$ cat src/rtl/binary_div_18_9_uni.sv
// binary_div_18_9_uni
//   Unsigned sequential radix-2 restoring divider. Divides an 18-bit dividend
//   by a 9-bit divisor and produces an 18-bit quotient and a 9-bit remainder.
//   It retires one quotient bit per enabled clock.
//
//   Handshake: the divider accepts start only while idle with en=1.
//   busy is high whenever the FSM is not IDLE. done is high for exactly one
//   enabled cycle, while the result is presented. Q, R and div_by_zero then
//   hold until the next result is written. en=0 freezes every register, so a
//   done strobe that is already high stays high during the stall.
//
// Ports
//   clk          in   rising-edge clock
//   rst_n        in   asynchronous active-low reset
//   en           in   clock enable / global stall
//   start        in   request, sampled only in IDLE with en=1
//   A            in   dividend, captured on an accepted start
//   B            in   divisor, captured on an accepted start
//   Q            out  quotient (all ones on divide-by-zero)
//   R            out  remainder (zero on divide-by-zero)
//   busy         out  FSM not in IDLE
//   done         out  one-cycle result strobe
//   div_by_zero  out  qualifies the Q/R currently held
module binary_div_18_9_uni #(
    parameter int DW = 18,
    parameter int VW = 9
) (
    input  logic          clk,
    input  logic          rst_n,
    input  logic          en,
    input  logic          start,
    input  logic [DW-1:0] A,
    input  logic [VW-1:0] B,
    output logic [DW-1:0] Q,
    output logic [VW-1:0] R,
    output logic          busy,
    output logic          done,
    output logic          div_by_zero
);

    localparam int CW = $clog2(DW);

    typedef enum logic [1:0] {
        IDLE = 2'd0,
        CALC = 2'd1,
        DONE = 2'd2
    } state_t;

    state_t        state;
    state_t        state_next;

    // dvd starts out holding the dividend. Each quotient bit enters at the LSB
    // as a dividend bit leaves at the MSB. After DW steps, dvd holds the
    // quotient.
    logic [DW-1:0] dvd;
    logic [VW-1:0] rem;
    logic [VW-1:0] div_reg;
    logic [CW-1:0] cnt;

    // The shifted partial remainder needs one extra bit so that it cannot
    // overflow before the compare. After a successful subtract the result
    // is below the divisor, so VW bits are enough to store it.
    logic [VW:0]   rem_shift;
    logic [VW:0]   diff;
    logic          ge;
    logic [VW-1:0] rem_next;
    logic          last_iter;
    logic          diff_msb_unused;

    assign rem_shift       = {rem, dvd[DW-1]};
    assign diff            = rem_shift - {1'b0, div_reg};
    assign ge              = (rem_shift >= {1'b0, div_reg});
    assign rem_next        = ge ? diff[VW-1:0] : rem_shift[VW-1:0];
    assign last_iter       = (cnt == CW'(DW - 1));
    assign diff_msb_unused = diff[VW];

    assign busy = (state != IDLE);
    assign done = (state == DONE);

    // State register
    always_ff @(posedge clk or negedge rst_n) begin
        if (!rst_n) begin
            state <= IDLE;
        end else if (en) begin
            state <= state_next;
        end
    end

    // Next-state logic
    always_comb begin
        state_next = state;
        case (state)
            IDLE: begin
                if (start) begin
                    // A zero divisor skips the iterations and goes straight to the result.
                    state_next = (B != '0) ? CALC : DONE;
                end
            end
            CALC: begin
                if (last_iter) begin
                    state_next = DONE;
                end
            end
            DONE: begin
                state_next = IDLE;
            end
            default: begin
                state_next = IDLE;
            end
        endcase
    end

    // Datapath and result registers
    always_ff @(posedge clk or negedge rst_n) begin
        if (!rst_n) begin
            dvd         <= '0;
            rem         <= '0;
            div_reg     <= '0;
            cnt         <= '0;
            Q           <= '0;
            R           <= '0;
            div_by_zero <= 1'b0;
        end else if (en) begin
            case (state)
                IDLE: begin
                    if (start) begin
                        div_reg <= B;
                        if (B != '0) begin
                            dvd <= A;
                            rem <= '0;
                            cnt <= '0;
                        end else begin
                            Q           <= '1;
                            R           <= '0;
                            div_by_zero <= 1'b1;
                        end
                    end
                end
                CALC: begin
                    dvd <= {dvd[DW-2:0], ge};
                    rem <= rem_next;
                    cnt <= cnt + 1'b1;
                    if (last_iter) begin
                        Q           <= {dvd[DW-2:0], ge};
                        R           <= rem_next;
                        div_by_zero <= 1'b0;
                    end
                end
                default: begin
                end
            endcase
        end
    end

endmodule
$ cat config.mk
export PLATFORM = ihp-sg13g2
export DESIGN_NAME = binary_div_18_9_uni
export DESIGN_NICKNAME = d
export VERILOG_FILES = /design/src/rtl/binary_div_18_9_uni.sv
export SDC_FILE = /design/constraint.sdc
export NUM_CORES = 1
export LEC_CHECK = 0
export BUFFER_PORTS_ARGS = -buffer_cell sg13g2_buf_2
export CORE_UTILIZATION = 25
export DETAILED_ROUTE_END_ITERATION = 10
export GPL_ROUTABILITY_DRIVEN = 0
export PLACE_DENSITY = 0.46
export SYNTH_ARGS = -nofsm -noshare
export SYNTH_HDL_FRONTEND = slang
export SYNTH_SLANG_ARGS = --single-unit
$ cat constraint.sdc
create_clock -name clk -period 3 [get_ports clk]
set_clock_uncertainty 0.1 [all_clocks]
set_input_delay 0.6 -clock clk [delete_from_list [all_inputs] [get_ports clk]]
set_output_delay 0.6 -clock clk [all_outputs]
set_load 0.01 [all_outputs]
# [Word-level counts from Yosys, hierarchy flattened]
# Cells that the tools add are included.
[classes] add_sub_neg=2 order_cmp=1 eq_ne=7 muxes=26 n_reduce_logical=8
[op_table] cell="18-bit 2-to-1 mux" n=5
[op_table] cell="18-bit one-hot mux with 2 select lines" n=2
[op_table] cell="9-bit 2-to-1 mux" n=6
[op_table] cell="9-bit one-hot mux with 2 select lines" n=2
[op_table] cell="10-bit by 9-bit greater-or-equal comparator with 1-bit output" n=1
[op_table] cell="5-bit 2-to-1 mux" n=2
[op_table] cell="5-bit one-hot mux with 2 select lines" n=1
[op_table] cell="9-bit nonzero test" n=1
[op_table] cell="9-bit subtractor" n=1
[op_table] cell="2-bit != test, second input constant" n=4
[op_table] cell="2-bit 2-to-1 mux" n=3
[op_table] cell="3-bit AND reduction" n=2
[op_table] cell="5-bit by 1-bit adder with 5-bit output, second input constant" n=1
[op_table] cell="5-bit equality test, second input constant" n=1
[op_table] cell="5-bit AND reduction" n=1
[op_table] cell="2-bit one-hot mux with 2 select lines" n=1
[op_table] cell="4-bit AND reduction" n=1
[op_table] cell="2-bit nonzero test" n=2
[op_table] cell="1-bit 2-to-1 mux" n=3
[op_table] cell="2-bit by 1-bit equality test with 1-bit output, second input constant" n=1
[op_table] cell="2-bit equality test, second input constant" n=1
[op_table] cell="2-bit zero test" n=1
[op_table] cell="1-bit one-hot mux with 2 select lines" n=1
[totals] regBits=71 out_inout_bits=30

# [Longest topological paths before layout]
# Gate-level depths: netlist of run 1.
[depth] word_depth=4 ltp_mapped=11 mapped_depth_nobuf=7

# [Worst setup path after synthesis of run 1]
# No wires, ideal clock.
[synth_timing] path_kind="in2reg" from="input port B[6]" to="register R[5]" t_arrival_ns=1.557 setup_slack_ns=1.217 path_stages=8 n_path_buf=3 cell_sequence="nor4_1 > nand3_1 > buf_1 > a21o_1 > buf_1 > buf_1 > a221oi_1 > nand3_1"
[synth_via] elab_chain_len=3
[synth_rtl] element="start, declared" line="33" source="input logic [VW-1:0] B,"
[synth_rtl] element="9-bit nonzero test" line="128" source="if (B != '0) begin"
[synth_rtl] element="2-bit != test (no line)"
[synth_rtl] element="5-bit AND reduction (no line)"
[synth_rtl] element="end signal, assigned" line="145" source="R <= rem_next;"
[synth_rtl] element="end, declared" line="35" source="output logic [VW-1:0] R,"
# Every way passes these cells.
# A chain may end at the register's enable or synchronous reset.

# [Worst setup path after layout of run 1]
[layout_timing] from="register div_reg[4]" to="register R[1]"
[layout_via] elab_chain_len=4
[layout_rtl] element="start, declared" line="57" source="logic [VW-1:0] div_reg;"
[layout_rtl] element="start signal, assigned" line="118" source="div_reg <= '0;"
[layout_rtl] element="start signal, assigned" line="127" source="div_reg <= B;"
[layout_rtl] element="10-bit by 9-bit greater-or-equal comparator with 1-bit output" line="72" source="assign ge = (rem_shift >= {1'b0, div_reg});"
[layout_rtl] element="9-bit 2-to-1 mux" line="73" source="assign rem_next = ge ? diff[VW-1:0] : rem_shift[VW-1:0];"
[layout_rtl] element="9-bit 2-to-1 mux" line="143" source="if (last_iter) begin"
[layout_rtl] element="9-bit one-hot mux with 2 select lines" line="124" source="case (state)"
# Every way passes these cells. The select of a mux whose other input is x is not followed.

==> run_results.csv, run 1 <==
group,metric,value,unit
outcome,outcome,"finished with violations",
outcome,failed_checks,"fanout limit",
sta,worst_pin_slew,0.489,ns
worst_setup_path,critPathArrivalTime,2.13,ns
global_route,use_metal4,0.0922,%
global_route,use_metal2,11.7,%
final_layout,stdcell_area,0.00869,mm2
routing,first_pass_iters,4,
floorplanning,die_area,0.0432,mm2
worst_setup_path,rrSetupSlack,0.93,ns
sta,max_freq,484,MHz
sta,maxSlewViolCount,0,
sta,hold_viol,0,
sta,setup_viol,0,
worst_setup_path,crit_end,"R[1]",
final_layout,regArea,0.00348,mm2
logic_synthesis,synthDistinctLibCells,33,
global_route,grt_pass1_wl,25300,um
clocking,cts_tree,"done",
logic_synthesis,netlist_area,0.00748,mm2
floorplanning,coreArea,0.0293,mm2
floorplanning,ios,61,
final_layout,layoutNonFillerInstCount,590,
clocking,ctsResizeCount,0,
clocking,cts.sinks,71,
floorplanning,fp.dieW,208,um
floorplanning,fp.dieH,208,um
sta,relSlewSlack,80.5,%
worst_setup_path,critical_path_class,"reg -> reg",
final_layout,antenna_cells,0,
logic_synthesis,synth-seq-cells,71,
logic_synthesis,synth_cells,501,
clocking,numCtsBuffers,17,
logic_synthesis,syn_avg_cell_area,14.9,um2
worst_setup_path,reg2regPathDepth,9,
global_route,grt_pass1_vias,3828,
final_layout,num-fill-cells,2026,
worst_setup_path,crit_fanout,8,
clocking,root_buffer,"buf_8",
placement,placed_cell_area,0.00789,mm2
logic_synthesis,synth_ff_type,"dfrbpq_1",
placement,hpwl,12800,um
worst_setup_path,worstPathCellList,"buf_1, nand2b_2, a221oi_1, or3_1, a21o_2, nand4_1, buf_1, o21ai_1, nand4_1",
worst_setup_path,required,3.06,ns
sta,setup_slack,0.932,ns
floorplanning,num_tap_cells,0,
clocking,cts_hold_buf,0,
routing,num_vias,3671,
sta,finalCritPeriodShare,68.9,%
final_layout,final_common_cell,"dfrbpq_1",
worst_setup_path,slowest_delay,0.38,ns
placement,post-place-ws,0.672,ns
logic_synthesis,ys_seq_area_share,46.5,%
global_route,grt_usage,5.19,%
power_and_ir_drop,peakVddDrop,13.5,mV
min_path,hp-class,"reg -> reg",
clocking,clock_latency,0.30,ns
final_layout,drive_gt1_share,13.9,%
logic_synthesis,synth_warnings,1,
worst_setup_path,start_kind,"register",
worst_setup_path,cp-end-kind,"register",
global_route,metal3_usage,9.19,%
placement,dp_cells,564,
final_layout,top_regs,"Q: 18 flops, dvd: 18 flops",
power_and_ir_drop,power,4.80,mW
final_layout,multi_input_area,0.00328,mm2
sta,drv_fanout,1,
sta,setup_tns,0,ns
routing,drt-initial-drc-count,180,
power_and_ir_drop,leakagePower,1320,nW
clocking,htree_levels,4,
routing,viasPerCell,6.22,
sta,rsz0062_at_grt,"false",
floorplanning,rows,45,
routing,antenna_left,0,
final_layout,most-common-layout-cells,"71 x dfrbpq_1, 61 x buf_2, 55 x inv_1",
clocking,path_clk_slew,0.03,ns
logic_synthesis,synth_fp_nets,532,
clocking,postCtsSetupBuffers,0,
floorplanning,start_util,25.5,%
global_route,overflow,0,
clocking,clockBufferDepth,2,
routing,route.detailed.drc,0,
power_and_ir_drop,power_density,553,mW/mm2
run,maxCapViolations,0,
worst_setup_path,slowest_stage,"nand4_1",
final_layout,syn2layout_area_growth,16.2,%
worst_setup_path,r2r_end,"R[1]",
routing,wl_per_cell,27.7,um
global_route,busiest_layer,"Metal2",
global_route,grt_max_degree,17,
worst_setup_path,reg2reg_from,"div_reg[4]",
placement,port_buffers,60,
final_layout,fin_nets,614,
sta,min_period,2.07,ns
global_route,antenna_found_initial,0,
worst_setup_path,startpoint,"div_reg[4]",
routing,postRouteWirelength,16400,um
==> final cells by class <==
| class | instances | area share (%) |
|---|---|---|
| multi-input cells | 340 | 37.7 |
| flip-flops and latches | 71 | 40.0 |
| repair buffers | 107 | 10.2 |
| clock buffers | 17 | 8.62 |
| inverters | 46 | 2.88 |
| clock inverters | 9 | 0.564 |
==> routing by layer <==
| layer | vias to the layer above | routed length [um] |
|---|---|---|
| Metal1 | 1953 | - |
| Metal2 | 1678 | 8010 |
| Metal3 | 40 | 8090 |
| Metal4 | 0 | 265 |
| Metal5 | - | 0 |
==> how the worst min path moves through the flow <==
stage | startpoint | endpoint | slack (ns) | depth (start not counted)
final | dvd[9] | dvd[9] | 0.18 | 2
after global routing | dvd[8] | dvd[8] | 0.20 | 2
after CTS | dvd[1] | Q[2] | 0.17 | 2
after detailed placement | dvd[6] | dvd[6] | 0.18 | 2
after global placement | dvd[3] | dvd[3] | 0.17 | 2
after floorplan | dvd[10] | dvd[10] | 0.16 | 2
==> synthesized netlist by cell type, drive strengths merged (9+ instances only) <==
cell type / instances / share of area, %
nand2: 47 / 4.6
a22oi: 28 / 4.1
nor3: 16 / 1.9
buf: 44 / 6.3
nor2b: 10 / 1.2
nand4: 14 / 2.0
nand3: 31 / 3.8
o21ai: 52 / 6.3
a21o: 9 / 1.6
inv: 46 / 3.3
nand2b: 9 / 1.2
and2: 14 / 1.7
a21oi: 26 / 3.3
dfrbpq: 71 / 47
nor2: 40 / 3.9
==> power breakdown <==
part           switching (mW)  total, mW  internal, mW
combinational           0.993       1.64         0.651
sequential              0.187       2.01          1.83
clock                   0.341       1.15         0.806
==> stage by stage <==
| stage | hold WS [ns] | utilization, % |
|---|---|---|
| 3_3_place_gp | 0.173 | 26.9 |
| 2_1_floorplan | 0.163 | - |
| 5_1_grt | 0.198 | 29.7 |
| 3_5_place_dp | 0.176 | 26.9 |
| 6_report | 0.183 | 29.7 |
| 4_1_cts | 0.174 | 29.7 |
==> logic make-up (layout without fill, tap and decap cells) <==
logic type / after synthesis / after routing / share of synthesized area, %
AOI/OAI and AO/OA: 123 / 123 / 16.8
xor gates and xnor gates: 5 / 5 / 0.971
buffers and inverters: 90 / 179 / 9.68
DFF: 71 / 71 / 46.5
muxes: 8 / 8 / 1.94
and+or+nand+nor: 204 / 204 / 24.1
==> critical path, delay by kind of cell (launching register included) <==
kind,cells,cell delay (ns)
DFF,1,0.17
buffers and inverters,2,0.37
AOI/OAI and AO/OA,3,0.43
and+or+nand+nor,4,0.86
Power figures use the tool's default switching activity.
==> inputs of run 2 (changes only) <==
==> constraint.sdc (replaced) <==
create_clock -name clk -period 2.16 [get_ports clk]
set_clock_uncertainty 0.1 [all_clocks]
set_input_delay 0.432 -clock clk [delete_from_list [all_inputs] [get_ports clk]]
set_output_delay 0.432 -clock clk [all_outputs]
set_load 0.01 [all_outputs]
==> run_results.csv, run 2 (same netlist as run 1, synthesis figures left out) <==
group,metric,value,unit
sta,relSlewSlack,84.6,%
routing,viasPerCell,6.25,
power_and_ir_drop,peakVddDrop,14.0,mV
sta,setup_viol,0,
power_and_ir_drop,power_density,765,mW/mm2
global_route,grt_pass1_vias,3885,
routing,num_vias,3743,
worst_setup_path,r2r_end,"rem[4]",
floorplanning,fp.dieW,208,um
sta,drv_fanout,1,
worst_setup_path,crit_cells,8,
worst_setup_path,cp-end-kind,"register",
global_route,overflow,0,
routing,drt-initial-drc-count,233,
final_layout,fin_nets,623,
worst_setup_path,startpoint,"rem[3]",
sta,finalCritPeriodShare,86.5,%
routing,postRouteWirelength,16300,um
floorplanning,num_tap_cells,0,
worst_setup_path,critPathArrivalTime,1.94,ns
floorplanning,coreArea,0.0293,mm2
floorplanning,ios,61,
placement,placed_cell_area,0.00801,mm2
worst_setup_path,worstPathCellList,"nand2b_2, a221oi_1, or3_1, a21o_2, nand4_1, buf_1, or4_1, nand3_1",
min_path,hp-class,"reg -> reg",
clocking,ctsResizeCount,0,
clocking,root_buffer,"buf_8",
worst_setup_path,start_kind,"register",
outcome,outcome,"finished with violations",
worst_setup_path,reg2regPathDepth,8,
final_layout,top_regs,"Q: 18 flops, dvd: 18 flops",
routing,route.detailed.drc,0,
placement,hpwl,12800,um
outcome,failed_checks,"fanout limit",
clocking,clockBufferDepth,2,
sta,max_freq,535,MHz
power_and_ir_drop,leakagePower,1330,nW
global_route,grt_usage,5.15,%
floorplanning,fp.dieH,208,um
worst_setup_path,crit_end,"rem[4]",
final_layout,most-common-layout-cells,"71 x dfrbpq_1, 66 x buf_2, 55 x inv_1",
sta,min_period,1.87,ns
sta,worst_pin_slew,0.385,ns
final_layout,antenna_cells,0,
worst_setup_path,rrSetupSlack,0.29,ns
sta,setup_slack,0.291,ns
routing,antenna_left,0,
clocking,numCtsBuffers,17,
floorplanning,start_util,25.5,%
clocking,cts_hold_buf,0,
sta,rsz0062_at_grt,"false",
power_and_ir_drop,pwr-share-clk,23.7,%
sta,maxSlewViolCount,0,
final_layout,stdcell_area,0.00880,mm2
final_layout,post-route-util,30.0,%
power_and_ir_drop,power_frac_seq,41.5,%
routing,wl_per_cell,27.3,um
power_and_ir_drop,p_sw,2.15,mW
sta,hold_viol,0,
floorplanning,rows,45,
worst_setup_path,required,2.23,ns
worst_setup_path,path_buf_inv,1,
global_route,grt_max_degree,17,
placement,port_buffers,60,
clocking,htree_levels,4,
power_and_ir_drop,p_int,4.59,mW
clocking,postCtsSetupBuffers,0,
power_and_ir_drop,comb_power_share,34.8,%
placement,post-place-ws,0.277,ns
worst_setup_path,critical_path.top_delay_family,"simple AND/OR/NAND/NOR gates",
power_and_ir_drop,swShare,31.9,%
global_route,grt_pass1_wl,25300,um
sta,setup_tns,0,ns
power_and_ir_drop,power,6.74,mW
clocking,cts.sinks,71,
worst_setup_path,critical_path_class,"reg -> reg",
clocking,cts_tree,"done",
worst_setup_path,slowest_stage,"dfrbpq_1",
clocking,clock_latency,0.29,ns
worst_setup_path,slowest_delay,0.30,ns
final_layout,syn2layout_area_growth,17.7,%
clocking,path_clk_slew,0.03,ns
worst_setup_path,reg2reg_from,"rem[3]",
floorplanning,die_area,0.0432,mm2
routing,first_pass_iters,4,
final_layout,final_common_cell,"dfrbpq_1",
run,maxCapViolations,0,
worst_setup_path,crit_fanout,8,
final_layout,drive_gt1_share,15.2,%
global_route,antenna_found_initial,0,
==> run 2: power groups by stage <==
stage	Combinational (mW)	Clock [mW]	Sequential, mW
floorplan	1.87	0	2.74
global placement	2.33	0	2.81
detailed placement	2.35	0	2.82
CTS	2.36	1.62	2.80
global route	2.64	1.67	2.86
finish	2.35	1.60	2.80
==> run 2: cell type report <==
class                   instances  area, um2
repair buffers                116       1000
inverters                      46        250
clock buffers                  17        749
flip-flops and latches         71       3480
fillers                      1986      20500
clock inverters                 9       49.0
multi-input cells             340       3280
==> run 2: tightest hold or removal path: stages, from the launching register on <==
cell and delay [ns]:
dfrbpq_1 0.17, nand2_1 0.04, o21ai_1 0.04
==> run 2: how the worst min path moves through the flow <==
stage / startpoint / endpoint / slack (ns) / cells after the start
final: dvd[9] / dvd[9] / 0.18 / 2
after global routing: dvd[4] / dvd[4] / 0.19 / 2
after CTS: dvd[9] / dvd[9] / 0.18 / 2
after detailed placement: dvd[15] / dvd[15] / 0.18 / 2
after global placement: dvd[12] / dvd[12] / 0.17 / 2
after floorplan: dvd[10] / dvd[10] / 0.16 / 2
==> run 2: through the flow <==
stage          hold slack [ns]  instances
6_report                 0.180        599
4_1_cts                  0.185        599
5_1_grt                  0.193        599
3_3_place_gp             0.174        573
2_1_floorplan            0.163        501
3_5_place_dp             0.176        573
==> run 2: per-layer routing <==
metal / track usage (%) / part of all wire [%] / routed length (um) / vias up
Metal2: 11.5 / 48 / 7770 / 1721
Metal3: 9.26 / 50 / 8200 / 49
Metal4: 0 / 2.2 / 360 / 0
Metal5: 0 / 0 / 0 / -
Metal1: - / - / - / 1973
==> inputs of run 3 (changes only) <==
--- a/config.mk
+++ b/config.mk
@@ -5,11 +5,13 @@
 export SDC_FILE = /design/constraint.sdc
 export NUM_CORES = 1
 export LEC_CHECK = 0
+export ABC_AREA = 1
 export BUFFER_PORTS_ARGS = -buffer_cell sg13g2_buf_2
 export CORE_UTILIZATION = 25
 export DETAILED_ROUTE_END_ITERATION = 10
 export GPL_ROUTABILITY_DRIVEN = 0
-export PLACE_DENSITY = 0.46
+export PLACE_DENSITY = 0.47
+export SETUP_SLACK_MARGIN = 0.05
 export SYNTH_ARGS = -nofsm -noshare
 export SYNTH_HDL_FRONTEND = slang
 export SYNTH_SLANG_ARGS = --single-unit
==> run_results.csv, run 3 <==
group,metric,value,unit
outcome,outcome,"finished with violations",
outcome,failed_checks,"fanout limit",
min_path,min_path_cells,2,
power_and_ir_drop,swShare,28.0,%
global_route,grt_usage,4.75,%
floorplanning,fp.dieW,194,um
final_layout,fin_nets,528,
routing,antenna_left,0,
global_route,grt_pass1_wl,19900,um
sta,worst_pin_slew,0.380,ns
power_and_ir_drop,comb_power_share,29.4,%
clocking,root_buffer,"buf_8",
final_layout,num-fill-cells,1664,
final_layout,top_regs,"Q: 18 flops, dvd: 18 flops",
sta,relSlewSlack,84.9,%
floorplanning,fp.dieH,194,um
placement,hpwl,10000,um
logic_synthesis,synth_ff_type,"dfrbpq_1",
final_layout,multi_input_area,0.00249,mm2
worst_setup_path,r2r_end,"R[2]",
routing,drt-initial-drc-count,101,
logic_synthesis,synthTopCellsByArea,"dfrbpq_1 55%, nand2_1 8.6%, o21ai_1 7.2%",
worst_setup_path,cp-end-kind,"register",
worst_setup_path,crit_fanout,7,
sta,setup_tns,0,ns
clocking,clock_latency,0.29,ns
routing,route.detailed.drc,0,
power_and_ir_drop,p_sw,1.77,mW
routing,num_vias,2882,
global_route,grt_pass1_vias,3049,
worst_setup_path,startpoint,"div_reg[0]",
min_path,hold_path_startpoint,"div_by_zero",
final_layout,drive_gt1_share,20.4,%
sta,hold_viol,0,
floorplanning,die_area,0.0376,mm2
logic_synthesis,yosysTopAreaCellShare,55.1,%
sta,min_period,1.90,ns
routing,postRouteWirelength,12800,um
logic_synthesis,synthDistinctLibCells,24,
floorplanning,rows,41,
min_path,hp-class,"reg -> reg",
global_route,antenna_found_initial,0,
clocking,numCtsBuffers,17,
sta,final.hold.worst_slack,0.187,ns
logic_synthesis,yosysMostFrequentCell,"nand2_1",
logic_synthesis,synth_warnings,1,
worst_setup_path,reg2reg_from,"div_reg[0]",
sta,setup_slack,0.257,ns
logic_synthesis,synth_fp_nets,427,
clocking,cts_tree,"done",
power_and_ir_drop,power_frac_seq,45.5,%
placement,post-place-ws,0.232,ns
sta,drv_fanout,1,
min_path,hold_end,"div_by_zero",
global_route,grt_max_degree,17,
final_layout,most-common-layout-cells,"75 x nand2_1, 71 x dfrbpq_1, 66 x buf_2",
worst_setup_path,reg2regPathDepth,23,
logic_synthesis,synth_common_cells,"75 x nand2_1, 71 x dfrbpq_1, 50 x o21ai_1",
worst_setup_path,slowest_stage,"dfrbpq_1",
power_and_ir_drop,peakVddDrop,9.52,mV
power_and_ir_drop,pwr-share-clk,25.1,%
logic_synthesis,ys_seq_area_share,55.1,%
sta,rsz0062_at_grt,"false",
power_and_ir_drop,power_density,806,mW/mm2
final_layout,antenna_cells,0,
global_route,overflow,0,
routing,viasPerCell,5.72,
floorplanning,coreArea,0.0245,mm2
worst_setup_path,rrSetupSlack,0.26,ns
worst_setup_path,crit_top_cell,"nand2_2",
sta,maxSlewViolCount,0,
routing,wl_per_cell,25.4,um
worst_setup_path,slowest_delay,0.20,ns
clocking,path_clk_slew,0.03,ns
placement,port_buffers,60,
floorplanning,start_util,25.7,%
final_layout,final_common_cell,"nand2_1",
run,maxCapViolations,0,
worst_setup_path,critPathArrivalTime,1.97,ns
worst_setup_path,worstPathCellList,"inv_2, nor2_2, o21ai_1, nand2_1, nand2_2, nand2_2, nand2_2, nand2_2, nand2_2, nand2_2, nand2_2, nand2_2, nand2_2, nand2_2, nand2_2, nand2_2, nand2_2, buf_2, nor2_2, nand2_1, o21ai_1, nand2_1, nand2_1",
floorplanning,ios,61,
logic_synthesis,netlist_area,0.00631,mm2
power_and_ir_drop,power,6.31,mW
worst_setup_path,required,2.23,ns
power_and_ir_drop,p_int,4.54,mW
floorplanning,num_tap_cells,0,
worst_setup_path,critical_path_class,"reg -> reg",
routing,first_pass_iters,4,
clocking,htree_levels,4,
worst_setup_path,start_kind,"register",
sta,finalCritPeriodShare,88.1,%
sta,setup_viol,0,
sta,max_freq,525,MHz
clocking,cts.sinks,71,
logic_synthesis,yosysTopAreaCell,"dfrbpq_1",
final_layout,regArea,0.00348,mm2
logic_synthesis,syn_avg_cell_area,15.9,um2
power_and_ir_drop,leakagePower,1080,nW
clocking,clockBufferDepth,2,
logic_synthesis,synth_cells,396,
final_layout,syn2layout_area_growth,24.1,%
logic_synthesis,synth-seq-cells,71,
==> run 3: kinds of logic (layout without fill, tap and decap cells) <==
family	Yosys count	count (layout)	synth area share (%)
simple gates	166	166	21.5
compound gates	79	79	11.7
flops	71	71	55.1
buf+inv	56	164	5.52
xor+xnor	14	14	3.22
mux	10	10	2.87
==> run 3: power by group through the flow <==
stage	combinational, mW	clock (mW)	sequential [mW]
after floorplan	1.26	0	2.87
after global placement	1.84	0	2.89
after detailed placement	1.85	0	2.90
after CTS	1.87	1.61	2.89
after global routing	2.12	1.66	2.94
final	1.86	1.58	2.87
==> run 3: cell type report <==
cell class,instances,area share [%]
flip-flops and latches,71,44.4
clock buffers,17,9.56
multi-input cells,269,31.7
clock inverters,9,0.625
repair buffers,100,11.0
inverters,38,2.69
==> run 3: worst max-delay path by stage <==
stage | endpoint | depth (start not counted)
final | R[2] | 23
after global routing | R[1] | 23
after CTS | R[3] | 21
after detailed placement | R[3] | 21
after global placement | Q[6] | 8
after floorplan | R[4] | 21
==> run 3: metrics by stage <==
stage	std cells	utilization, %	instance area [um2]
6_report	504	31.9	7830
3_3_place_gp	476	28.6	7020
5_1_grt	504	31.9	7830
4_1_cts	502	31.8	7820
3_5_place_dp	476	28.6	7020
2_1_floorplan	396	-	6310
==> run 3: per-layer routing <==
| layer | part of all wire (%) | track usage [%] | vias to the layer above | wire length (um) |
|---|---|---|---|---|
| Metal1 | - | - | 1556 | - |
| Metal2 | 55 | 12.0 | 1296 | 7110 |
| Metal3 | 44 | 7.48 | 30 | 5590 |
| Metal4 | 0.90 | 0 | 0 | 116 |
| Metal5 | 0 | 0 | - | 0 |
==> run 3: what timing repair did <==
action / CTS / global route
hold buffers: 0 / 0
resized for setup: 0 / 1
endpoints found under the setup margin: 0 / 6
setup buffers: 0 / 2
==> run 3: worst max-delay path, delay by kind of cell, from the launching register on <==
family	cells	cell delay, ns
and+or+nand+nor	19	1.15
DFF	1	0.20
buffers and inverters	2	0.19
AOI/OAI and AO/OA	2	0.16
